### config.mk
export PLATFORM = ihp-sg13g2
export DESIGN_NAME = load_store_unit
export DESIGN_NICKNAME = d
export VERILOG_FILES = /design/src/rtl/load_store_unit.sv
export SDC_FILE = /design/constraint.sdc
export NUM_CORES = 1
export LEC_CHECK = 0
export BUFFER_PORTS_ARGS = -buffer_cell sg13g2_buf_2
export CORE_AREA = 25 25 176 179
export DETAILED_ROUTE_END_ITERATION = 8
export DIE_AREA = 0 0 201 204
export GPL_TIMING_DRIVEN = 1
export PLACE_DENSITY_LB_ADDON = 0.3
export SETUP_SLACK_MARGIN = 0.15
export SYNTH_ARGS = -nofsm -noshare
export SYNTH_HDL_FRONTEND = slang
export SYNTH_SLANG_ARGS = --single-unit
### constraint.sdc
create_clock -name clock -period 1.25 [get_ports clock]
set_clock_uncertainty 0.1 [all_clocks]
set_input_delay 0.125 -clock clock [delete_from_list [all_inputs] [get_ports clock]]
set_output_delay 0.125 -clock clock [all_outputs]
set_load 0.05 [all_outputs]
### src/rtl/load_store_unit.sv
// load_store_unit: data-memory side of the LSU.
// Accepts one load/store from decode, runs the dmem request/grant/response
// handshake, formats byte/halfword lanes and returns extended load data.
// Only one access is outstanding at a time.
//
// Operator encoding (lsu_operator_ip, load_store_func_code):
//   0 LW, 1 LH, 2 LB, 3 LHU, 4 LBU, 5 SW, 6 SH, 7 SB
//
// Optional feature: define LSU_MISALIGN_TRAP_EN to trap misaligned halfword
// and word accesses (adds the misalign_err_op port). Without it, low address
// bits beyond the access size are ignored and the access proceeds normally.
module load_store_unit #(
    parameter int ADDR_WIDTH = 32,
    parameter int DATA_WIDTH = 32
) (
    input  logic                  clock,
    input  logic                  reset,
    input  logic                  en_lsu_ip,
    input  logic [2:0]            lsu_operator_ip,
    input  logic [ADDR_WIDTH-1:0] addr_ip,
    input  logic [DATA_WIDTH-1:0] wdata_ip,
    output logic [DATA_WIDTH-1:0] mem_data_op,
    output logic                  mem_data_valid_op,
    output logic                  done_op,
    output logic                  busy_op,
`ifdef LSU_MISALIGN_TRAP_EN
    output logic                  misalign_err_op,
`endif
    output logic                  dmem_req_op,
    output logic                  dmem_we_op,
    output logic [3:0]            dmem_be_op,
    output logic [ADDR_WIDTH-1:0] dmem_addr_op,
    output logic [DATA_WIDTH-1:0] dmem_wdata_op,
    input  logic                  dmem_gnt_ip,
    input  logic                  dmem_rvalid_ip,
    input  logic [DATA_WIDTH-1:0] dmem_rdata_ip
);

    localparam logic [2:0] OP_LW  = 3'd0;
    localparam logic [2:0] OP_LH  = 3'd1;
    localparam logic [2:0] OP_LB  = 3'd2;
    localparam logic [2:0] OP_LHU = 3'd3;
    localparam logic [2:0] OP_LBU = 3'd4;
    localparam logic [2:0] OP_SW  = 3'd5;
    localparam logic [2:0] OP_SH  = 3'd6;
    localparam logic [2:0] OP_SB  = 3'd7;

    typedef enum logic [1:0] {
        IDLE = 2'd0,
        REQ  = 2'd1,
        WAIT = 2'd2,
        DONE = 2'd3
    } state_t;

    state_t     state;
    logic [2:0] op_q;       // operator latched at acceptance
    logic [1:0] addr_lo_q;  // byte offset latched at acceptance
    logic       trap;       // current request is trapped as misaligned

    function automatic logic is_load(input logic [2:0] op);
        return (op == OP_LW) || (op == OP_LH) || (op == OP_LB) ||
               (op == OP_LHU) || (op == OP_LBU);
    endfunction

    function automatic logic is_byte(input logic [2:0] op);
        return (op == OP_LB) || (op == OP_LBU) || (op == OP_SB);
    endfunction

    function automatic logic is_half(input logic [2:0] op);
        return (op == OP_LH) || (op == OP_LHU) || (op == OP_SH);
    endfunction

    function automatic logic [3:0] byte_enable(input logic [2:0] op, input logic [1:0] a);
        if (is_byte(op))
            return 4'b0001 << a;
        else if (is_half(op))
            return 4'b0011 << {a[1], 1'b0};
        else
            return 4'b1111;
    endfunction

    // Store data is replicated across lanes so the byte enables pick the right copy.
    function automatic logic [DATA_WIDTH-1:0] store_data(input logic [2:0] op,
                                                         input logic [DATA_WIDTH-1:0] w);
        if (is_byte(op))
            return {4{w[7:0]}};
        else if (is_half(op))
            return {2{w[15:0]}};
        else
            return w;
    endfunction

    function automatic logic [DATA_WIDTH-1:0] load_extract(input logic [2:0] op,
                                                           input logic [1:0] a,
                                                           input logic [DATA_WIDTH-1:0] rd);
        logic [7:0]  b;
        logic [15:0] h;
        logic [DATA_WIDTH-1:0] res;
        case (a)
            2'd0:    b = rd[7:0];
            2'd1:    b = rd[15:8];
            2'd2:    b = rd[23:16];
            default: b = rd[31:24];
        endcase
        h = a[1] ? rd[31:16] : rd[15:0];
        case (op)
            OP_LB:   res = {{24{b[7]}}, b};
            OP_LBU:  res = {24'd0, b};
            OP_LH:   res = {{16{h[15]}}, h};
            OP_LHU:  res = {16'd0, h};
            default: res = rd;
        endcase
        return res;
    endfunction

`ifdef LSU_MISALIGN_TRAP_EN
    function automatic logic misaligned(input logic [2:0] op, input logic [1:0] a);
        if (is_half(op))
            return a[0];
        else if (!is_byte(op))
            return a != 2'd0;
        else
            return 1'b0;
    endfunction
`endif

    // Decide whether the request being sampled is trapped instead of issued.
    always_comb begin
        trap = 1'b0;
`ifdef LSU_MISALIGN_TRAP_EN
        trap = misaligned(lsu_operator_ip, addr_ip[1:0]);
`else
        trap = 1'b0;
`endif
    end

    // Access FSM with all outputs registered; reset abandons any access in flight.
    always_ff @(posedge clock) begin
        if (reset) begin
            state             <= IDLE;
            op_q              <= OP_LW;
            addr_lo_q         <= 2'd0;
            mem_data_op       <= '0;
            mem_data_valid_op <= 1'b0;
            done_op           <= 1'b0;
            busy_op           <= 1'b0;
`ifdef LSU_MISALIGN_TRAP_EN
            misalign_err_op   <= 1'b0;
`endif
            dmem_req_op       <= 1'b0;
            dmem_we_op        <= 1'b0;
            dmem_be_op        <= 4'b0000;
            dmem_addr_op      <= '0;
            dmem_wdata_op     <= '0;
        end else begin
            done_op           <= 1'b0;
            mem_data_valid_op <= 1'b0;
`ifdef LSU_MISALIGN_TRAP_EN
            misalign_err_op   <= 1'b0;
`endif
            case (state)
                IDLE: begin
                    if (en_lsu_ip) begin
                        op_q      <= lsu_operator_ip;
                        addr_lo_q <= addr_ip[1:0];
                        busy_op   <= 1'b1;
                        if (trap) begin
                            state           <= DONE;
                            done_op         <= 1'b1;
`ifdef LSU_MISALIGN_TRAP_EN
                            misalign_err_op <= 1'b1;
`endif
                        end else begin
                            state         <= REQ;
                            dmem_req_op   <= 1'b1;
                            dmem_we_op    <= !is_load(lsu_operator_ip);
                            dmem_be_op    <= byte_enable(lsu_operator_ip, addr_ip[1:0]);
                            dmem_addr_op  <= {addr_ip[ADDR_WIDTH-1:2], 2'b00};
                            dmem_wdata_op <= store_data(lsu_operator_ip, wdata_ip);
                        end
                    end
                end
                REQ: begin
                    // A response arriving alongside the grant is not ours; only the grant counts.
                    if (dmem_gnt_ip) begin
                        state       <= WAIT;
                        dmem_req_op <= 1'b0;
                    end
                end
                WAIT: begin
                    if (dmem_rvalid_ip) begin
                        state   <= DONE;
                        done_op <= 1'b1;
                        if (is_load(op_q)) begin
                            mem_data_valid_op <= 1'b1;
                            mem_data_op       <= load_extract(op_q, addr_lo_q, dmem_rdata_ip);
                        end
                    end
                end
                default: begin
                    state   <= IDLE;
                    busy_op <= 1'b0;
                end
            endcase
        end
    end

endmodule

==> results of run 1 <==
[cells by family (layout without fill, tap and decap cells)]
group	Yosys count	in the layout	synth area share, %
and+or+nand+nor	226	226	18.17
AOI/OAI and AO/OA	213	213	19.74
buffers and inverters	89	438	7.299
DFF	110	110	51.49
xor gates and xnor gates	4	4	0.5548
other	2	112	0.1387
muxes	15	15	2.601
[cell usage in the layout, fill, tap and decap left out, drive strengths merged, types with 2 or more instances in the layout]
cell type | synthesis | routed
nor4 | 7 | 7
and2 | 2 | 2
dfrbpq | 110 | 110
nand2b | 19 | 19
nand3 | 7 | 7
a221oi | 9 | 9
tielo | 1 | 2
dlygate4sd3 | 0 | 81
xor2 | 2 | 2
nor3 | 39 | 39
nor2b | 12 | 12
nor2 | 8 | 8
a22oi | 15 | 15
mux2 | 15 | 15
nand2 | 115 | 115
buf | 67 | 333
inv | 22 | 24
nand3b | 4 | 4
a21oi | 118 | 118
or2 | 2 | 2
o21ai | 70 | 70
and3 | 8 | 8
tiehi | 1 | 110
xnor2 | 2 | 2
[sequential cells by signal (all words and copies together) (netlist names), 2 cells and up]
register,cells
dmem_wdata_op,32
dmem_be_op,4
state,2
mem_data_op,32
dmem_addr_op,30
addr_lo_q,2
op_q,3
[metrics by stage]
step	total power [mW]	worst slack, ns
2_1_floorplan	6.123	0.1043
3_3_place_gp	6.667	-0.01965
3_5_place_dp	6.689	-0.04257
4_1_cts	9.823	0.1196
5_1_grt	10.24	0.04574
6_report	9.938	0.1039
[Yosys cell counts, types with 8 or more instances]
master	number	area (µm²)
buf_2	27	244.9
a21oi_2	10	145.2
a21oi_1	108	979.8
buf_1	33	239.5
inv_1	22	119.8
dfrbpq_1	110	5389
a221oi_1	9	130.6
nand2b_1	19	172.4
nor2_1	8	58.06
a22oi_1	15	162.7
and3_1	8	101.6
nor3_1	39	353.8
nor2b_1	11	99.79
o21ai_1	70	635.0
nand2_1	114	827.4
mux2_1	15	272.2
[layer usage]
metal / global-route usage (%) / up-vias / wire length (µm)
Metal1: - / 3158 / -
Metal2: 26.56 / 2969 / 16850
Metal3: 14.79 / 298 / 13110
Metal4: 0.3624 / 9 / 2034
Metal5: 0 / - / 44
[worst max-delay path, delay by kind of cell]
kind	cells	cell delay [ns]
multiplexers	1	0.14
AO/OA/AOI/OAI	1	0.05
AND/OR/NAND/NOR	2	0.30
buffers and inverters	3	0.60
[power breakdown]
group / internal (mW) / total (mW) / switching, mW
clock: 1.92 / 2.92 / 1.00
sequential: 5.07 / 5.16 / 0.0887
combinational: 0.768 / 1.86 / 1.09
[worst paths after layout]
path | start | to
setup / recovery | dmem_rdata_ip[15] | mem_data_op[27]
hold / removal | wdata_ip[16] | dmem_wdata_op[16]
setup reg to reg | op_q[0] | mem_data_op[1]
hold reg to reg | dmem_addr_op[30] | dmem_addr_op[30]
[cell type report]
class	count	area share [%]
clock buffer	17	4.600
clock inverter	2	0.06682
inverter	22	0.7350
multi-input combinational	458	28.22
sequential	110	33.13
tie	112	4.989
timing repair buffer	397	28.25
[what timing repair did]
action,CTS,global route
setup buffers,14,9
pin swaps,3,21
endpoints found under the hold margin,97,0
endpoints found under the setup margin,88,103
hold buffers,81,0
resized for setup,48,69
==> flow_summary.yaml, run 1 <==
floorplanning:
  rows: 40
  start_util_pct: 46.07
  taps: 0
  die_x_um: 201
  num_io_pins: 209
  fp.dieH_um: 204
  die_area_um2: 41000
  core_area_um2: 22720
grt:
  gr-usage-all-layers_pct: 10.13
  antenna_found_initial: 0
  overflow: 0
  grt_max_degree: 17
  grt_pass1_vias: 6387
  grt_pass1_wl_um: 46560
cells_and_area:
  drive_above_1_share_pct: 30.86
  fin_nets: 1222
  final_core_util_pct: 71.72
  nFillCells: 1031
  design_area_um2: 16290
  multi_input_area_um2: 4598
  final-seq-area_um2: 5398
  diodes: 0
  layoutNonFillerInstCount: 1118
  areaGrowthSynthToFinish_pct: 55.67
sta:
  holdWs_ns: 0.02152
  hold_viol: 0
  setup_violations: 0
  worstMarginPinSlew_ns: 0.3077
  relSlewSlack_pct: 87.73
  setup_tns_ns: 0
  drv_fanout: 1
  rsz0062_at_grt: "yes"
  fin_crit_sh_pct: 91.69
  drv_slew: 0
  max_freq_ghz: 0.8726
  period_minus_slack_ns: 1.146
worst_hold_path:
  holdPathStages: 5
  hold_class: "input pin to flop"
cts:
  clk_latency_ns: 0.30
  cts_tree: "done"
  clk_pin_slew_ns: 0.03
  cts.sinks: 110
  cts_buffer_depth: 2
  clockRootBuffer: "buf_8"
  htree_num_levels: 4
  numCtsBuffers: 17
setup_path:
  cp_cell_sequence: "dlygate4sd3_1 > buf_2 > mux2_1 > nand3b_1 > and4_2 > buf_8 > a21oi_2"
  rr_worst_depth: 7
  critPathRequiredTime_ns: 1.33
  startpoint_type: "input pin"
  reg2reg_slack_ns: 0.11
  path_class: "input pin to flop"
  crit_slowest_cell: "dlygate4sd3_1"
  crit_fanout: 8
  crit_arrival_ns: 1.23
  max_stage_delay_ns: 0.38
  cp-end-kind: "flop"
placed_design:
  place_hpwl_um: 23380
  port_buffers: 206
  place_congestion: 0.5691
  dp_cells: 995
  place_area_um2: 13340
outcome:
  violations: "max-fanout violations"
  status: "finished, violations left"
yosys:
  ys_seq_area_share_pct: 51.49
  synth_cells: 659
  ys.flop_type: "dfrbpq_1"
  ys_warn_count: 1
  syn_area_um2: 10470
  yosysUniqueCellTypes: 34
  syn_avg_cell_area_um2: 15.88
  ys_ff_latch: 110
power_and_ir_drop:
  power.leakage_nw: 541.6
  power_density_nw_per_um2: 610.0
  ir_worst_vdd_mv: 12.24
job:
  maxCapViolations: 0
detailed_routing:
  dr.pass1.iters: 5
  num_vias: 6434
  detail-route-antenna-nets: 0
  drc: 0
  drt_wl_total_um: 32040
  wl_per_cell_um: 28.66
  via_per_inst: 5.755
  drtIter0Drc: 636
No activity file was read; power rests on OpenSTA's default activity.
==> run 2, diff against run 1 <==
--- a/config.mk
+++ b/config.mk
@@ -5,6 +5,7 @@
 export SDC_FILE = /design/constraint.sdc
 export NUM_CORES = 1
 export LEC_CHECK = 0
+export ABC_AREA = 1
 export BUFFER_PORTS_ARGS = -buffer_cell sg13g2_buf_2
 export CORE_AREA = 25 25 176 179
 export DETAILED_ROUTE_END_ITERATION = 8
==> flow_summary.yaml, run 2 <==
yosys:
  synth.most_common_cell: "o21ai_1"
  synth.top_cells.by_count: "o21ai_1, a21oi_1, dfrbpq_1, nand2_1, inv_1"
  yosys.area.top_type_share_pct: 51.55
  synth_cells: 724
  synth_area_leaders: "dfrbpq_1, o21ai_1, a21oi_1, nand2_1, inv_1"
  ys.flop_type: "dfrbpq_1"
  ys_ff_latch: 110
  ys_warn_count: 1
  synth_top_area_cell: "dfrbpq_1"
  syn_avg_cell_area_um2: 14.44
  yosysUniqueCellTypes: 26
  syn_area_um2: 10450
  ys_seq_area_share_pct: 51.55
floorplanning:
  core_area_um2: 22720
  fp.dieH_um: 204
  num_io_pins: 209
  start_util_pct: 46.01
  die_x_um: 201
  taps: 0
  rows: 40
  die_area_um2: 41000
cts:
  cts_tree: "done"
  cts_buffer_depth: 2
  htree_num_levels: 4
  clockRootBuffer: "buf_8"
  clk_pin_slew_ns: 0.03
  clk_latency_ns: 0.30
  cts.sinks: 110
  numCtsBuffers: 17
cells_and_area:
  fin_nets: 1319
  areaGrowthSynthToFinish_pct: 65.11
  drive_above_1_share_pct: 31.35
  nFillCells: 967
  reg_top3: "dmem_wdata_op (32), mem_data_op (32), dmem_addr_op (30)"
  final_core_util_pct: 75.97
  diodes: 0
  layoutNonFillerInstCount: 1228
  mostFrequentLayoutCells: "buf_2, o21ai_1, tiehi"
  final_common_cell: "buf_2"
setup_path:
  worst_path_most_repeated_cell: "nor2_2"
  rr_worst_depth: 10
  critPathRequiredTime_ns: 1.33
  reg2reg_to: "mem_data_op[12]"
  crit_fanout: 6
  cp-end-kind: "flop"
  cp_cell_sequence: "xor2_1 > o21ai_1 > nand3_1 > buf_1 > nand2b_2 > buf_2 > nand2_2 > buf_8 > nor2_2 > nor2_2"
  reg2reg_slack_ns: 0.06
  endpoint: "mem_data_op[12]"
  crit_slowest_cell: "dfrbpq_2"
  crit_arrival_ns: 1.28
  startpoint_type: "flop"
  critPathLaunch: "addr_lo_q[1]"
  r2r_start: "addr_lo_q[1]"
  max_stage_delay_ns: 0.22
  path_class: "flop to flop"
grt:
  grt_pass1_vias: 6313
  gr-usage-all-layers_pct: 9.585
  grt_max_degree: 17
  overflow: 0
  grt_pass1_wl_um: 44260
  antenna_found_initial: 0
sta:
  drv_fanout: 1
  worstMarginPinSlew_ns: 0.2264
  fin_crit_sh_pct: 95.54
  drv_slew: 0
  setup_violations: 0
  hold_viol: 0
  holdWs_ns: 0.01889
  rsz0062_at_grt: "yes"
  relSlewSlack_pct: 90.97
  max_freq_ghz: 0.8373
  period_minus_slack_ns: 1.194
detailed_routing:
  wl_per_cell_um: 26.16
  wl_metal3_um: 12860
  via_per_inst: 5.353
  num_vias: 6573
  drtIter0Drc: 416
  dr_wl_metal4_um: 1326
  highest_layer: "Metal4"
  wl_metal2_um: 17940
  dr.pass1.iters: 5
  detail-route-antenna-nets: 0
  drt_wl_total_um: 32130
  drc: 0
power_and_ir_drop:
  power.leakage_nw: 508.6
  ir_worst_vdd_mv: 7.275
  power_density_nw_per_um2: 775.4
  total_power_mw: 13.38
placed_design:
  dp_cells: 1090
  port_buffers: 206
  place_hpwl_um: 22380
  place_congestion: 0.5775
outcome:
  status: "finished, violations left"
  violations: "max-fanout violations"
job:
  maxCapViolations: 0
worst_hold_path:
  hold_class: "input pin to flop"
[run 2: cell count changes after synthesis, moves of 15 or more]
cell     delta
buf_2      -15
nor2_2     +21
nand3_1    +31
mux2_1     -15
nor2_1     +46
o21ai_1    +50
nand2_1    -18
inv_1      +67
nor3_1     -37
[run 2: layer usage]
| layer | vias to the layer above | GRT usage (%) |
|---|---|---|
| Metal1 | 3331 | - |
| Metal3 | 212 | 14.12 |
| Metal5 | - | 0 |
| Metal4 | 0 | 0 |
| Metal2 | 3030 | 25.33 |
[run 2: logic make-up after synthesis]
kind of cell,Yosys count,share of synthesized area (%)
compound gates,237,20.59
xor+xnor,2,0.2777
buf+inv,140,9.339
simple gates,233,18.10
flops,110,51.55
other cells,2,0.1389
[run 2: area by class of cell]
type,instances,area (µm²),share of cell area [%]
flip-flops and latches,110,5400,31.29
repair buffers,412,5374,31.14
multi-input cells,472,4313,24.99
clock buffers,30,843.7,4.889
tie cells,112,812.9,4.710
inverters,90,504.4,2.923
clock inverters,2,10.89,0.06308
[run 2: worst min path at each step]
stage                 startpoint           endpoint  slack, ns  depth (start not counted)
5_1_grt        dmem_rdata_ip[21]     mem_data_op[5]     0.0005                          5
3_5_place_dp     dmem_addr_op[9]    dmem_addr_op[9]       0.18                          2
2_1_floorplan     dmem_rvalid_ip            done_op       0.12                          2
6_report            wdata_ip[29]  dmem_wdata_op[29]       0.02                          5
4_1_cts             wdata_ip[26]  dmem_wdata_op[26]     0.0003                          5
3_3_place_gp    dmem_addr_op[10]   dmem_addr_op[10]       0.17                          2
[run 2: power breakdown]
group,internal (mW),switching (mW)
registers,5.57,0.229
logic,1.98,2.51
clock network,2.04,1.05
total,9.59,3.79
[run 2: through the flow]
stage | TNS [ns] | worst slack [ns] | cell area (µm²)
3_3_place_gp | 0 | 0.04337 | 13520
3_5_place_dp | 0 | 0.01361 | 13540
2_1_floorplan | 0 | 0.1012 | 11250
6_report | 0 | 0.05573 | 17260
4_1_cts | 0 | 0.1083 | 16090
5_1_grt | -0.1345 | -0.03628 | 17260
[run 2: worst max-delay path, delay by kind of cell (launching register included)]
kind | cells | cell delay, ns
AOI/OAI and AO/OA | 1 | 0.05
xor gates and xnor gates | 1 | 0.13
DFF | 1 | 0.22
buffers and inverters | 3 | 0.28
and+or+nand+nor | 5 | 0.30
[run 2: timing repair]
item                                    4_1_cts  5_1_grt
hold buffers                                 76        0
setup buffers                                15       15
pin swaps                                    13       46
endpoints found under the setup margin       89       75
hold endpoints to repair                     80        0
gates resized for setup                      65      121
==> run 3, diff against run 2 <==
--- a/config.mk
+++ b/config.mk
@@ -12,6 +12,7 @@
 export DIE_AREA = 0 0 201 204
 export GPL_TIMING_DRIVEN = 1
 export PLACE_DENSITY_LB_ADDON = 0.3
+export RECOVER_POWER = 25
 export SETUP_SLACK_MARGIN = 0.15
 export SYNTH_ARGS = -nofsm -noshare
 export SYNTH_HDL_FRONTEND = slang
==> flow_summary.yaml, run 3 (synthesized netlist as in run 2, its figures left out) <==
outcome:
  status: "finished, violations left"
  violations: "max-fanout violations"
floorplanning:
  num_io_pins: 209
  core_area_um2: 22720
  die_area_um2: 41000
  die_x_um: 201
  taps: 0
  start_util_pct: 46.01
  rows: 40
  fp.dieH_um: 204
setup_path:
  critPathRequiredTime_ns: 1.33
  startpoint_type: "flop"
  crit_slowest_cell: "dfrbpq_2"
  crit_fanout: 6
  cp-end-kind: "flop"
  timing.critical_path.buf_inv: 3
  path_delay_family: "simple AND/OR/NAND/NOR gates"
  crit_arrival_ns: 1.28
  path_class: "flop to flop"
  max_stage_delay_ns: 0.22
  cp_cell_sequence: "xor2_1 > o21ai_1 > nand3_1 > buf_1 > nand2b_2 > buf_2 > nand2_2 > buf_8 > nor2_2 > nor2_2"
  worst_path_most_repeated_cell: "nor2_2"
detailed_routing:
  via_per_inst: 5.362
  num_vias: 6584
  drtIter0Drc: 404
  dr.pass1.iters: 5
  detail-route-antenna-nets: 0
  wl_per_cell_um: 26.19
  drt_wl_total_um: 32170
  drc: 0
grt:
  antenna_found_initial: 0
  grt_max_degree: 17
  grt_pass1_vias: 6313
  overflow: 0
  grt_pass1_wl_um: 44260
  gr-usage-all-layers_pct: 9.585
cells_and_area:
  layoutNonFillerInstCount: 1228
  final_common_cell: "buf_2"
  fin_nets: 1319
  diodes: 0
  nFillCells: 992
  mostFrequentLayoutCells: "buf_2, buf_1, o21ai_1"
  areaGrowthSynthToFinish_pct: 64.28
  final_core_util_pct: 75.59
  drive_above_1_share_pct: 27.44
  design_area_um2: 17170
  reg_top3: "dmem_wdata_op (32), mem_data_op (32), dmem_addr_op (30)"
placed_design:
  place_area_um2: 13540
  dp_cells: 1090
  place_congestion: 0.5775
  place_hpwl_um: 22380
  port_buffers: 206
power_and_ir_drop:
  power_density_nw_per_um2: 776.1
  total_power_mw: 13.33
  power.leakage_nw: 507.4
  ir_worst_vdd_mv: 9.050
sta:
  rsz0062_at_grt: "yes"
  holdWs_ns: 0.01998
  max_freq_ghz: 0.8336
  worstMarginPinSlew_ns: 0.2634
  relSlewSlack_pct: 89.50
  setup_violations: 0
  period_minus_slack_ns: 1.200
  drv_fanout: 1
  drv_slew: 0
  hold_viol: 0
  fin_crit_sh_pct: 95.97
cts:
  cts_tree: "done"
  clk_pin_slew_ns: 0.03
  htree_num_levels: 4
  numCtsBuffers: 17
  cts.sinks: 110
  clockRootBuffer: "buf_8"
  cts_buffer_depth: 2
  clk_latency_ns: 0.30
worst_hold_path:
  hold_class: "input pin to flop"
job:
  maxCapViolations: 0
[run 3: worst reg2reg max path, stage by stage, from the launching register on]
cell	delay [ns]
dfrbpq_2	0.22
xor2_1	0.13
o21ai_1	0.05
nand3_1	0.10
buf_1	0.10
nand2b_2	0.04
buf_2	0.08
nand2_2	0.07
buf_8	0.10
nor2_2	0.06
nor2_2	0.04
[run 3: path summary, 6_finish.rpt]
| check | from | to | slack (ns) | cells after the start |
|---|---|---|---|---|
| worst max-delay path | addr_lo_q[1] | mem_data_op[12] | 0.05 | 10 |
| worst min-delay path | wdata_ip[29] | dmem_wdata_op[29] | 0.02 | 5 |
| worst max register to register | addr_lo_q[1] | mem_data_op[12] | 0.05 | 10 |
| worst min register to register | dmem_addr_op[9] | dmem_addr_op[9] | 0.19 | 2 |
[run 3: routing by layer]
metal / global-route usage, % / up-vias / routed length [µm] / part of all wire [%]
Metal1: - / 3328 / - / -
Metal2: 25.33 / 3051 / 18060 / 56
Metal3: 14.12 / 205 / 12910 / 40
Metal4: 0 / 0 / 1194 / 3.7
Metal5: 0 / - / 0 / 0
[run 3: repair_timing]
item,CTS,global route
endpoints found under the setup margin,89,75
hold endpoints to repair,80,0
resized for setup,65,121
setup buffers,15,15
hold buffers,76,0
pin swaps,13,46
[run 3: layout make-up]
| class | count | area (µm²) | area share [%] |
|---|---|---|---|
| clock buffers | 30 | 843.7 | 4.913 |
| clock inverters | 2 | 10.89 | 0.06340 |
| inverters | 90 | 504.4 | 2.937 |
| multi-input cells | 472 | 4313 | 25.12 |
| flip-flops and latches | 110 | 5400 | 31.45 |
| tie cells | 112 | 812.9 | 4.734 |
| repair buffers | 412 | 5287 | 30.79 |
[run 3: stage by stage]
step | setup TNS (ns) | worst slack, ns
CTS | 0 | 0.1083
detailed placement | 0 | 0.01361
global placement | 0 | 0.04337
finish | 0 | 0.05034
floorplan | 0 | 0.1012
global route | -0.1344 | -0.03627
[run 3: power by group]
part	internal [mW]	total [mW]	switching [mW]
Sequential	5.57	5.79	0.225
Clock	2.04	3.09	1.05
Combinational	1.93	4.44	2.51
